===== config.mk =====
export PLATFORM = ihp-sg13g2
export DESIGN_NAME = mem_port_arbiter
export DESIGN_NICKNAME = d
export VERILOG_FILES = /design/src/rtl/mem_port_arbiter.sv
export SDC_FILE = /design/constraint.sdc
export NUM_CORES = 1
export LEC_CHECK = 0
export BUFFER_PORTS_ARGS = -buffer_cell sg13g2_buf_1
export CORE_UTILIZATION = 29
export DETAILED_ROUTE_END_ITERATION = 8
export PLACE_DENSITY = 0.92
export SLEW_MARGIN = 20
export SYNTH_ARGS = -nofsm -noshare
export SYNTH_HDL_FRONTEND = slang
export SYNTH_SLANG_ARGS = --single-unit

===== constraint.sdc =====
create_clock -name clk -period 1.4 [get_ports clk]
set_clock_uncertainty 0.2 [all_clocks]
set_input_delay 0.42 -clock clk [delete_from_list [all_inputs] [get_ports clk]]
set_output_delay 0.42 -clock clk [all_outputs]
set_load 0.01 [all_outputs]

===== src/rtl/mem_port_arbiter.sv =====
// mem_port_arbiter: shares one downstream read port and one downstream write
// port between an instruction-fetch read requester and a data read/write
// requester. A registered grant spends one IDLE arbitration cycle per
// transaction. Writes win over data reads, data wins over fetch, and a
// starvation counter forces a fetch grant after STARVE_LIMIT data grants.
// Optional build macro: ARB_PERF_CNT_EN adds grant and conflict counters.
module mem_port_arbiter #(
  parameter int unsigned STARVE_LIMIT = 4
) (
  input  logic        clk,
  input  logic        aresetn,
  // fetch read port
  input  logic        if_rdata_en,
  input  logic [31:0] if_rdata_addr,
  output logic [31:0] if_rdata,
  output logic        if_rdata_stall,
  // data read port
  input  logic        d_rdata_en,
  input  logic [31:0] d_rdata_addr,
  output logic [31:0] d_rdata,
  output logic        d_rdata_stall,
  // data write port
  input  logic        d_wdata_en,
  input  logic [31:0] d_wdata_addr,
  input  logic [3:0]  d_wdata_byte_en,
  input  logic [31:0] d_wdata,
  output logic        d_wdata_stall,
  // shared downstream read port
  output logic        m_rdata_en,
  output logic [31:0] m_rdata_addr,
  input  logic [31:0] m_rdata,
  input  logic        m_rdata_stall,
  // shared downstream write port
  output logic        m_wdata_en,
  output logic [31:0] m_wdata_addr,
  output logic [3:0]  m_wdata_byte_en,
  output logic [31:0] m_wdata,
`ifdef ARB_PERF_CNT_EN
  output logic [31:0] perf_if_gnt,
  output logic [31:0] perf_d_gnt,
  output logic [31:0] perf_conflict,
`else
`endif
  input  logic        m_wdata_stall
);

  localparam int unsigned CW = $clog2(STARVE_LIMIT + 1);
  localparam logic [CW-1:0] LIMIT_C = CW'(STARVE_LIMIT);

  typedef enum logic [1:0] {IDLE, GNT_IF, GNT_DR, GNT_DW} state_t;

  state_t        state_q, state_nxt;
  logic [CW-1:0] starve_cnt;

  // Grant register; asynchronous clear drops any grant at once.
  // NOTE: sequential state uses non-blocking assignments so every flop
  // samples pre-edge values regardless of block ordering.
  always_ff @(posedge clk or negedge aresetn) begin
    if (!aresetn) state_q <= IDLE;
    else          state_q <= state_nxt;
  end

  // Next-grant selection and port steering for the current grant.
  // NOTE: every output gets a default first, so no path leaves a variable
  // unassigned and no latch is inferred.
  always_comb begin
    state_nxt       = state_q;
    m_rdata_en      = 1'b0;
    m_rdata_addr    = '0;
    m_wdata_en      = 1'b0;
    m_wdata_addr    = '0;
    m_wdata_byte_en = '0;
    m_wdata         = '0;
    if_rdata        = '0;
    d_rdata         = '0;
    // a waiting requester stalls only while it is actually asking
    if_rdata_stall  = if_rdata_en;
    d_rdata_stall   = d_rdata_en;
    d_wdata_stall   = d_wdata_en;

    unique case (state_q)
      IDLE: begin
        if (if_rdata_en && starve_cnt == LIMIT_C) state_nxt = GNT_IF;
        else if (d_wdata_en)                      state_nxt = GNT_DW;
        else if (d_rdata_en)                      state_nxt = GNT_DR;
        else if (if_rdata_en)                     state_nxt = GNT_IF;
      end
      GNT_IF: begin
        m_rdata_en     = if_rdata_en;
        m_rdata_addr   = if_rdata_addr;
        if_rdata       = m_rdata;
        if_rdata_stall = m_rdata_stall;
        // completion or flush (en dropped) both release the grant
        if (!if_rdata_en || !m_rdata_stall) state_nxt = IDLE;
      end
      GNT_DR: begin
        m_rdata_en    = d_rdata_en;
        m_rdata_addr  = d_rdata_addr;
        d_rdata       = m_rdata;
        d_rdata_stall = m_rdata_stall;
        if (!d_rdata_en || !m_rdata_stall) state_nxt = IDLE;
      end
      GNT_DW: begin
        m_wdata_en      = d_wdata_en;
        m_wdata_addr    = d_wdata_addr;
        m_wdata_byte_en = d_wdata_byte_en;
        m_wdata         = d_wdata;
        d_wdata_stall   = m_wdata_stall;
        if (!d_wdata_en || !m_wdata_stall) state_nxt = IDLE;
      end
      default: state_nxt = IDLE;
    endcase
  end

  // Starvation counter: counts data grants taken while fetch waits, saturating.
  always_ff @(posedge clk or negedge aresetn) begin
    if (!aresetn) begin
      starve_cnt <= '0;
    end else if (state_q == IDLE) begin
      if (state_nxt == GNT_IF) begin
        starve_cnt <= '0;
      end else if ((state_nxt == GNT_DR || state_nxt == GNT_DW) &&
                   if_rdata_en && starve_cnt != LIMIT_C) begin
        starve_cnt <= starve_cnt + CW'(1);
      end
    end
  end

`ifdef ARB_PERF_CNT_EN
  // Performance counters: grant entries per requester and contended IDLE cycles.
  always_ff @(posedge clk or negedge aresetn) begin
    if (!aresetn) begin
      perf_if_gnt   <= '0;
      perf_d_gnt    <= '0;
      perf_conflict <= '0;
    end else if (state_q == IDLE) begin
      if (state_nxt == GNT_IF)
        perf_if_gnt <= perf_if_gnt + 32'd1;
      if (state_nxt == GNT_DR || state_nxt == GNT_DW)
        perf_d_gnt <= perf_d_gnt + 32'd1;
      if (if_rdata_en && (d_rdata_en || d_wdata_en))
        perf_conflict <= perf_conflict + 32'd1;
    end
  end
`else
  // Performance counters are not present in this build.
`endif

endmodule

## Word-level counts from Yosys, hierarchy flattened

Cells that the tools add are included.

| cells by class | value |
|---|---|
| $add $sub $neg | 1 |
| equality and inequality tests | 8 |
| multiplexer cells | 21 |
| reductions and logical operators | 15 |

Operators by type and width:

| operator | count |
|---|---|
| 2-to-1 mux 32 bit | 4 |
| one-hot mux 32 bit (2 select lines) | 1 |
| 2-to-1 mux 2 bit | 7 |
| == test 2 bit (second input constant) | 4 |
| one-hot mux 2 bit (4 select lines) | 1 |
| 2-to-1 mux 3 bit | 2 |
| logical NOT 1 bit | 5 |
| == test 2 x 1 -> 1 bit (second input constant) | 2 |
| logical OR 1 bit | 4 |
| 2-to-1 mux 1 bit | 4 |
| 2-to-1 mux 4 bit | 1 |
| adder 3 x 1 -> 3 bit (second input constant) | 1 |
| == test 3 bit (second input constant) | 1 |
| logical AND 1 bit | 3 |
| != test 3 bit (second input constant) | 1 |
| logical NOT 2 bit | 1 |
| one-hot mux 1 bit (2 select lines) | 1 |
| AND reduction 2 bit | 1 |
| nonzero test 2 bit | 1 |

| word-level totals | value |
|---|---|
| register bits | 5 |
| output and inout bits | 169 |

## Depth between registers and ports, before layout

Gate-level depths: netlist of run 1.

| depth | value |
|---|---|
| depth in word-level cells | 11 |
| depth in mapped cells | 6 |

## Least setup slack after synthesis of run 1

No wires, ideal clock.

| timing path | value |
|---|---|
| path type | flip-flop to output port |
| from | register state_q[0] |
| to | output port m_rdata_addr[23] |
| arrival time | 0.782 ns |
| required time | 0.780 ns |
| path slack | -0.002 ns |
| cell stages (with the launch flop) | 7 |
| buffers on the path | 3 |
| path through | dfrbpq_1 -> buf_16 -> nor2b_2 -> buf_2 -> buf_4 -> a22oi_1 -> inv_1 |

| on the way | value |
|---|---|
| cells in the longest elaborated chain, start to end | 2 |
| elaborated cells between the ends (all ways) | 3 |
| classes of those cells | eq/ne: 2; mux: 1 |

Ends and longest elaborated chain:

| what | line | text |
|---|---|---|
| start: declaration | 52 | `state_t state_q, state_nxt;` |
| start signal: assignment | 60 | `else state_q <= state_nxt;` |
| == test 2 bit / == test 2 x 1 -> 1 bit (equally long branches) | 81 | `unique case (state_q)` |
| one-hot mux 32 bit (2 select lines) * | 81 |  |
| end: declaration | 30 | `output logic [31:0] m_rdata_addr,` |

Mark *: on every way between the ends. The rest lies on a longest branch, timed or not.

## Final worst setup path of run 1

| timing path | value |
|---|---|
| from | register state_q[1] |
| to | output port m_rdata_addr[11] |

Same word-level chain as after synthesis.

==> metrics.md, run 1 <==
| Metric | Value |
|---|---|
| Status | complete, but fails checks |
| Violated checks | setup timing |
| Commonest non-fill, non-tap cell in the layout | buf_1 |
| Top cell type's share of synthesized area | 0.441 |
| N_taps | 0 |
| Hold slack | 0.130 ns |
| DR DRC count | 0 |
| Clock network fraction of total power | 0.025 |
| TritonCTS buffer count | 3 |
| Worst vdd ir | 15.2 mV |
| Initial antenna violation count | 0 |
| Detail Placement HPWL | 16.8 mm |
| First-pass GRT wire length | 29.0 mm |
| Required @ worst endpoint | 0.78 ns |
| Critical path, cell by cell | inv_2 -> nor2_2 -> buf_8 -> buf_16 -> a22oi_1 -> inv_1 -> buf_2 |
| Clk sinks | 5 |
| DRT Pass-1 Iters | 5 |
| Min setup slack post-route | -0.205 ns |
| Number of synthesized register bits | 5 |
| Largest area contributor in the netlist | and2_1 |
| Initial Utilization | 0.302 |
| Cell Int Power | 2860 uW |
| Max-slew violation count | 0 |
| Seq pwr share | 0.071 |
| Routed WL per cell | 31.7 um |
| Most frequent cells in the layout | buf_1, buf_2, and2_1 |
| CORE AREA | 9210 um^2 |
| Die Y | 133 um |
| Crit end category | output port |
| Largest net degree at the start of global routing | 9 |
| Register area share after synthesis | 0.0881 |
| Post-route cell area | 6880 um^2 |
| Ratio of cells with drive above 1 in the final layout | 0.346 |
| Pins over their fanout limit | 0 |
| Fin Setup TNS | -24.98 ns |
| Slew HR | 0.933 |
| RSZ-0062 raised after global routing | yes |
| Later-pin clock latency in the skew report | 0.16 ns |
| I/O pin cnt | 340 |
| Clk buf depth | 2 |
| Worst-path clk slew | 0.03 ns |
| Port buffer count | 339 |
| Max-cap violations | 0 |
| Worst-Margin Slew | 0.167 ns |
| Via count | 3660 |
| Sw power | 1940 uW |
| Vias in the first global route | 3348 |
| Setup CP Type | reg2out |
| FP Rows | 25 |
| Critical Path AT | 0.98 ns |
| Routability-driven placement congestion ratio | 0.663 |
| CP startpoint kind | flip-flop |
| Max Clk Rate | 623 MHz |
| Critical path peak fanout | 8 |
| Hold wc startpoint | starve_cnt[2] |
| Post-synthesis cell type count | 29 |
| Fin nets | 848 |
| Max incr delay on CP | 0.19 ns |
| H-tree levels | 1 |
| Final setup vio count | 169 |
| Switch share | 0.404 |
| Fin crit share | 1.15 |
| Fillers | 380 |
| CP startpoint | state_q[1] |
| Origin of the critical flop-to-flop path | state_q[1] |
| Pwr/cell area | 698 nW/um^2 |
| DIE AREA | 17700 um^2 |
| Final hold violations | 0 |
| Root buf cell | buf_4 |
| Total routed wirelength | 21.4 mm |
| Remaining antenna violation count | 0 |
| 1st-iter DRT viols | 368 |
| Post-Syn Area | 2780 um^2 |
| TritonCTS clock tree | done |
| Area delta synth->final | 147% |
| Combinational group share of total power | 0.904 |
| Die width | 133 um |
| Dpl cell area | 5620 um^2 |
| Mapped Cells | 282 |
| Critical Path Slowest Stage Cell | dfrbpq_2 |
| Gr ovfl total | 0 |
| Hold crit path type | reg2reg |
| Vias/cell | 5.41 |
| Largest cells by area after synthesis | and2_1, a22oi_1, dfrbpq_1, inv_1, buf_2 |
| Syn_nets | 453 |
| Syn Area/Cell | 9.86 um^2 |
| GR Util All Layers | 0.152 |
| Leakage | 0.238 uW |
| Warnings, synthesis | 1 |
| N_diodes | 0 |
| CTS Hold Bufs | 0 |
| Tmin final | 1.60 ns |
-- final timing paths --
| check | depth (start not counted) | slack [ns] | endpoint |
|---|---|---|---|
| max | 7 | -0.20 | m_rdata_addr[11] |
| min | 2 | 0.13 | starve_cnt[2] |
| max reg2reg | 9 | 0.09 | starve_cnt[2] |
| min reg2reg | 2 | 0.13 | starve_cnt[2] |
| max in group asynchronous | 1 | 0.63 | starve_cnt[0] |
| min in group asynchronous | 1 | 0.35 | state_q[1] |
-- registers in the layout, summed over array words and instances, names as in the netlist --
name and cells:
starve_cnt 3, state_q 2
-- worst max-delay path: cells and delay by family (launching register included) --
family                 cells  cell delay [ns]
buffers and inverters      5             0.43
DFF                        1             0.19
AOI/OAI and AO/OA          1             0.08
and+or+nand+nor            1             0.12
-- cell usage after synthesis --
| cell | count |
|---|---|
| buf_4 | 1 |
| buf_1 | 11 |
| a21o_1 | 4 |
| inv_1 | 37 |
| buf_2 | 10 |
| nand2b_1 | 2 |
| nor4_1 | 1 |
| buf_16 | 1 |
| nor2b_2 | 1 |
| nor2_1 | 5 |
| or2_1 | 1 |
| or2_2 | 1 |
| dfrbpq_1 | 5 |
| nand3b_1 | 2 |
| nand4_1 | 1 |
| nor2_2 | 2 |
| nand3_1 | 3 |
| and3_1 | 2 |
| a22oi_1 | 36 |
| o21ai_1 | 5 |
| and2_1 | 135 |
| nor2b_1 | 2 |
| nand2_1 | 5 |
| buf_8 | 1 |
| a21oi_1 | 2 |
| inv_2 | 1 |
| and4_1 | 1 |
| a221oi_1 | 2 |
| mux2_1 | 2 |
-- metal layers --
metal | part of all wire | up-vias | track usage | routed length (um)
Metal5 | 0.0022 | - | 0 | 48
Metal4 | 0.090 | 6 | 0.0275 | 1940
Metal3 | 0.46 | 259 | 0.229 | 9760
Metal2 | 0.45 | 1701 | 0.372 | 9690
Metal1 | - | 1694 | - | -
-- kinds of logic after synthesis --
group / after synthesis / share of synthesized area
AOI/OAI and AO/OA: 49 / 0.192
DFF: 5 / 0.0881
and+or+nand+nor: 164 / 0.540
muxes: 2 / 0.0131
buffers and inverters: 62 / 0.166
-- power groups by stage --
| stage | Clock, uW | Sequential (uW) | Combinational [uW] |
|---|---|---|---|
| final | 121 | 340 | 4340 |
| after global routing | 131 | 349 | 4580 |
| after CTS | 122 | 341 | 3940 |
| after detailed placement | 0 | 337 | 2890 |
| after global placement | 0 | 331 | 2800 |
| after floorplan | 0 | 333 | 1560 |
-- what timing repair did --
item | CTS | global route
hold endpoints to repair | 0 | 0
pin swaps | 47 | 12
gates resized for setup | 228 | 30
setup buffers | 15 | 2
setup endpoints to repair | 169 | 173
-- metrics by stage --
step | instances | total power (uW) | setup slack, ns | util
finish | 676 | 4800 | -0.205 | 0.748
global route | 676 | 5060 | -0.265 | 0.748
CTS | 680 | 4410 | -0.171 | 0.725
detailed placement | 661 | 3230 | -0.249 | 0.610
global placement | 660 | 3130 | -0.0602 | 0.609
floorplan | 282 | 1890 | 0.0121 | -
-- cell type report --
cell class,count,area [um^2],share of cell area
Sequential cell,5,249,0.0361
Multi-Input combinational cell,215,2080,0.302
Clock buffer,3,43.5,0.00633
Inverter,38,210,0.0306
Clock inverter,1,5.44,0.000791
Timing Repair Buffer,414,4290,0.624
Power figures use the tool's default switching activity.
==> run 2, diff against run 1 <==
- BUFFER_PORTS_ARGS: -buffer_cell sg13g2_buf_1 -> default
- CORE_UTILIZATION: 29 -> 35
- DONT_BUFFER_PORTS: default -> 1
- PLACE_DENSITY: 0.92 -> 0.57
==> metrics.md, run 2 (synthesized netlist as in run 1, its figures left out) <==
| Metric | Value |
|---|---|
| First-pass GRT wire length | 19.7 mm |
| Setup slack, reg-to-reg | -0.01 ns |
| Remaining antenna violation count | 0 |
| Hold crit path type | reg2reg |
| Cell repeated most along the worst path | buf_16 |
| Tot Pwr | 4240 uW |
| Status | complete, but fails checks |
| Via count | 2212 |
| Root buf cell | buf_4 |
| Vias/cell | 6.68 |
| N_taps | 0 |
| Largest net degree at the start of global routing | 11 |
| Area delta synth->final | 64.4% |
| Final hold violations | 0 |
| TritonCTS buffer count | 3 |
| Max Clk Rate | 564 MHz |
| CP startpoint | state_q[1] |
| Fin Setup TNS | -37.46 ns |
| Dpl cell area | 3380 um^2 |
| Pwr/cell area | 926 nW/um^2 |
| CTS Hold Bufs | 0 |
| Fin crit share | 1.27 |
| Max FFs per register | 3 |
| H-tree levels | 1 |
| Critical Path AT | 1.15 ns |
| Origin of the critical flop-to-flop path | state_q[0] |
| Tmin final | 1.77 ns |
| Post-route cell area | 4570 um^2 |
| Clk sinks | 5 |
| Worst-Margin Slew | 0.170 ns |
| Fin nets | 503 |
| Initial Utilization | 0.360 |
| Max-cap violations | 0 |
| DR DRC count | 0 |
| DIE AREA | 15400 um^2 |
| Max incr delay on CP | 0.20 ns |
| DRT Pass-1 Iters | 4 |
| Ratio of cells with drive above 1 in the final layout | 0.659 |
| Detail Placement HPWL | 12.4 mm |
| GR Util All Layers | 0.118 |
| Worst-path clk slew | 0.03 ns |
| Initial antenna violation count | 0 |
| Leakage | 0.264 uW |
| CP startpoint kind | flip-flop |
| RSZ-0062 raised after global routing | yes |
| Critical Path Slowest Stage Cell | dfrbpq_2 |
| Total routed wirelength | 15.0 mm |
| FP Rows | 23 |
| Hold wc startpoint | starve_cnt[2] |
| TritonCTS clock tree | done |
| 1st-iter DRT viols | 182 |
| Regs by FF count | starve_cnt: 3 flops, state_q: 2 flops |
| Setup CP Type | reg2out |
| N_diodes | 0 |
| CP top delay family | buffers and inverters |
| Finished Core Util | 0.592 |
| Critical path, cell by cell | inv_4 -> nor2_2 -> buf_8 -> buf_16 -> buf_16 -> buf_16 -> buf_16 -> buf_16 -> buf_16 -> buf_16 -> buf_16 -> and2_2 |
| CORE AREA | 7720 um^2 |
| Commonest non-fill, non-tap cell in the layout | and2_2 |
| Fillers | 405 |
| Die width | 124 um |
| Critical path peak fanout | 8 |
| Crit path buf inv count | 10 |
| Routability-driven placement congestion ratio | 0.760 |
| I/O pin cnt | 340 |
| Slew HR | 0.932 |
| Pins over their fanout limit | 0 |
| Min setup slack post-route | -0.374 ns |
| Most frequent cells in the layout | and2_2, a22oi_1, inv_2 |
| Later-pin clock latency in the skew report | 0.16 ns |
| Reg with most FFs | starve_cnt |
| Required @ worst endpoint | 0.78 ns |
| Die Y | 124 um |
| Pre-CTS setup slack | -0.360 ns |
| Clk buf depth | 2 |
| Routed WL per cell | 45.2 um |
| Final setup vio count | 164 |
| Gr ovfl total | 0 |
| Vias in the first global route | 2054 |
| Port buffer count | 0 |
| Max-slew violation count | 0 |
| Worst vdd ir | 9.14 mV |
| Crit end category | output port |
| Violated checks | setup timing |
## run 2: repair_timing
| item | 4_1_cts | 5_1_grt |
|---|---|---|
| resized for setup | 184 | 48 |
| pin swaps | 85 | 49 |
| endpoints found under the setup margin | 163 | 171 |
| setup buffers | 25 | 9 |
## run 2: metrics by stage
step                hold WS, ns  std cells
global placement          0.126        299
detailed placement        0.130        301
global route              0.150        331
finish                    0.141        331
floorplan                0.0961        282
CTS                       0.135        330
## run 2: layout make-up
cell class	count	area, um^2	area share
multi-input cells	215	2300	0.504
repair buffers	69	1700	0.372
inverters	38	272	0.0595
flip-flops and latches	5	249	0.0543
clock buffers	3	43.5	0.00952
clock inverters	1	5.44	0.00119
## run 2: routing by layer
metal,track usage,vias to the layer above,routed length [um]
Metal5,0,-,0
Metal4,0.00671,0,750
Metal3,0.185,89,7060
Metal1,-,1001,-
Metal2,0.295,1122,7160
## run 2: worst register-to-register path, delay by kind of cell (launching register included)
kind | cells | stage delay [ns]
buffers and inverters | 5 | 0.41
and+or+nand+nor | 2 | 0.24
AOI/OAI and AO/OA | 2 | 0.25
DFF | 1 | 0.18
## run 2: worst paths after layout
path | to | depth (start not counted)
worst max-delay path | m_wdata[16] | 12
worst min-delay path | starve_cnt[2] | 2
worst max register to register | starve_cnt[0] | 9
worst min register to register | starve_cnt[2] | 2
max in group asynchronous | starve_cnt[0] | 0
min in group asynchronous | starve_cnt[2] | 0
## run 2: report_power, final
part,internal (uW),switching [uW],total [uW]
Clock,80.1,39.9,120
Combinational,2190,1590,3780
Sequential,296,42.2,338
==> run 3, diff against run 2 <==
- CTS_BUF_LIST: default -> sg13g2_buf_16
==> metrics.md, run 3 (synthesized netlist as in run 1, its figures left out) <==
| Metric | Value |
|---|---|
| Reg with most FFs | starve_cnt |
| 1st-iter DRT viols | 167 |
| Final hold violations | 0 |
| Metal4 wire len | 819 um |
| Die Y | 124 um |
| Hold wc startpoint | starve_cnt[2] |
| Origin of the critical flop-to-flop path | state_q[0] |
| Hold path endpoint | starve_cnt[2] |
| CP startpoint kind | flip-flop |
| I/O pin cnt | 340 |
| Setup slack, reg-to-reg | 0.02 ns |
| Max Clk Rate | 578 MHz |
| Crit end category | output port |
| Vias/cell | 6.66 |
| CORE AREA | 7720 um^2 |
| DIE AREA | 15400 um^2 |
| Port buffer count | 0 |
| DR DRC count | 0 |
| Critical path peak fanout | 8 |
| Routability-driven placement congestion ratio | 0.760 |
| Later-pin clock latency in the skew report | 0.12 ns |
| Post-route cell area | 5100 um^2 |
| Metal2 Routed Length | 7.60 mm |
| Clk sinks | 5 |
| Root buf cell | buf_16 |
| Slew HR | 0.936 |
| Hold slack | 0.137 ns |
| R2R cell count | 9 |
| Fin crit share | 1.24 |
| Total routed wirelength | 15.5 mm |
| TritonCTS clock tree | done |
| FP Rows | 23 |
| Ratio of cells with drive above 1 in the final layout | 0.674 |
| GR Util All Layers | 0.121 |
| Worst vdd ir | 11.6 mV |
| Reg-to-reg endpoint | starve_cnt[0] |
| N_taps | 0 |
| Min setup slack post-route | -0.330 ns |
| Largest net degree at the start of global routing | 11 |
| Metal3 WL | 7.12 mm |
| Max incr delay on CP | 0.19 ns |
| N_diodes | 0 |
| Fillers | 366 |
| Clk buf depth | 2 |
| Pre-CTS setup slack | -0.360 ns |
| Pins over their fanout limit | 0 |
| Regs by FF count | starve_cnt: 3 flops, state_q: 2 flops |
| CP top delay family | buffers and inverters |
| Crit path buf inv count | 10 |
| Most frequent cells in the layout | and2_2, buf_16, a22oi_1 |
| Cell repeated most along the worst path | buf_16 |
| Detail Placement HPWL | 12.4 mm |
| Leakage | 0.248 uW |
| Routed WL per cell | 46.1 um |
| Violated checks | setup timing |
| First-pass GRT wire length | 20.2 mm |
| Fin nets | 509 |
| Max FFs per register | 3 |
| CP startpoint | state_q[1] |
| Max-slew violation count | 0 |
| Status | complete, but fails checks |
| Die width | 124 um |
| Setup CP Type | reg2out |
| Initial Utilization | 0.360 |
| Fin Setup TNS | -32.88 ns |
| Dpl cell area | 3380 um^2 |
| Critical Path AT | 1.11 ns |
| DRT Pass-1 Iters | 4 |
| Remaining antenna violation count | 0 |
| Initial antenna violation count | 0 |
| Worst-path clk slew | 0.02 ns |
| RSZ-0062 raised after global routing | yes |
| Worst-Margin Slew | 0.159 ns |
| Worst Hold Depth | 2 |
| Via count | 2243 |
| H-tree levels | 1 |
| Tot Pwr | 5080 uW |
| TritonCTS buffer count | 3 |
| Tmin final | 1.73 ns |
| Commonest non-fill, non-tap cell in the layout | and2_2 |
| Critical Path Slowest Stage Cell | dfrbpq_2 |
| Critical path, cell by cell | inv_2 -> nor2_2 -> buf_8 -> buf_16 -> buf_16 -> buf_16 -> buf_16 -> buf_16 -> buf_16 -> buf_16 -> buf_16 -> and2_2 |
| Vias in the first global route | 2098 |
| Max-cap violations | 0 |
| Gr ovfl total | 0 |
| Final setup vio count | 156 |
| Pwr/cell area | 996 nW/um^2 |
| Required @ worst endpoint | 0.78 ns |
| Hold crit path type | reg2reg |
| Area delta synth->final | 83.4% |
## run 3: changes by cell type in the layout (fill, tap and decap cells not counted), sizes merged
cell | before | now
buf | 72 | 78
## run 3: how the worst max path moves through the flow
stage	to	cells after the start
after floorplan	m_rdata_addr[23]	6
after global placement	m_wdata[31]	12
after detailed placement	m_wdata[2]	12
after CTS	m_wdata[2]	12
after global routing	m_wdata[19]	12
final	m_wdata[23]	12
## run 3: area by class of cell
type                       count  area, um^2  area share
inverter                      38         269      0.0527
timing repair buffer          75        2140       0.419
clock inverter                 1        5.44     0.00107
sequential                     5         249      0.0487
clock buffer                   3         136      0.0267
multi-input combinational    215        2300       0.451
## run 3: per-stage QoR
stage                     instances  utilization
final                           337        0.661
after global routing            337        0.661
after CTS                       337        0.633
after detailed placement        301        0.437
after global placement          299        0.435
after floorplan                 282            -
## run 3: routing by layer
layer / GRT usage / part of all wire / up-vias
Metal5: 0 / 0 / -
Metal4: 0.00549 / 0.053 / 0
Metal3: 0.188 / 0.46 / 114
Metal2: 0.309 / 0.49 / 1120
Metal1: - / - / 1009
## run 3: what timing repair did
| action | CTS | global route |
|---|---|---|
| endpoints found under the setup margin | 157 | 171 |
| setup buffers | 34 | 9 |
| hold buffers | 0 | 0 |
| pin swaps | 117 | 26 |
| resized for setup | 205 | 49 |
## run 3: tightest hold or removal path, delay by kind of cell, from the launching register on
kind	cells	cell delay (ns)
flip-flops	1	0.19
AO/OA/AOI/OAI	1	0.05
AND/OR/NAND/NOR	1	0.06
## run 3: where the power goes
group	internal [uW]	switching [uW]	total, uW
clock network	313	66.8	380
logic	2660	1700	4360
registers	297	40.1	337
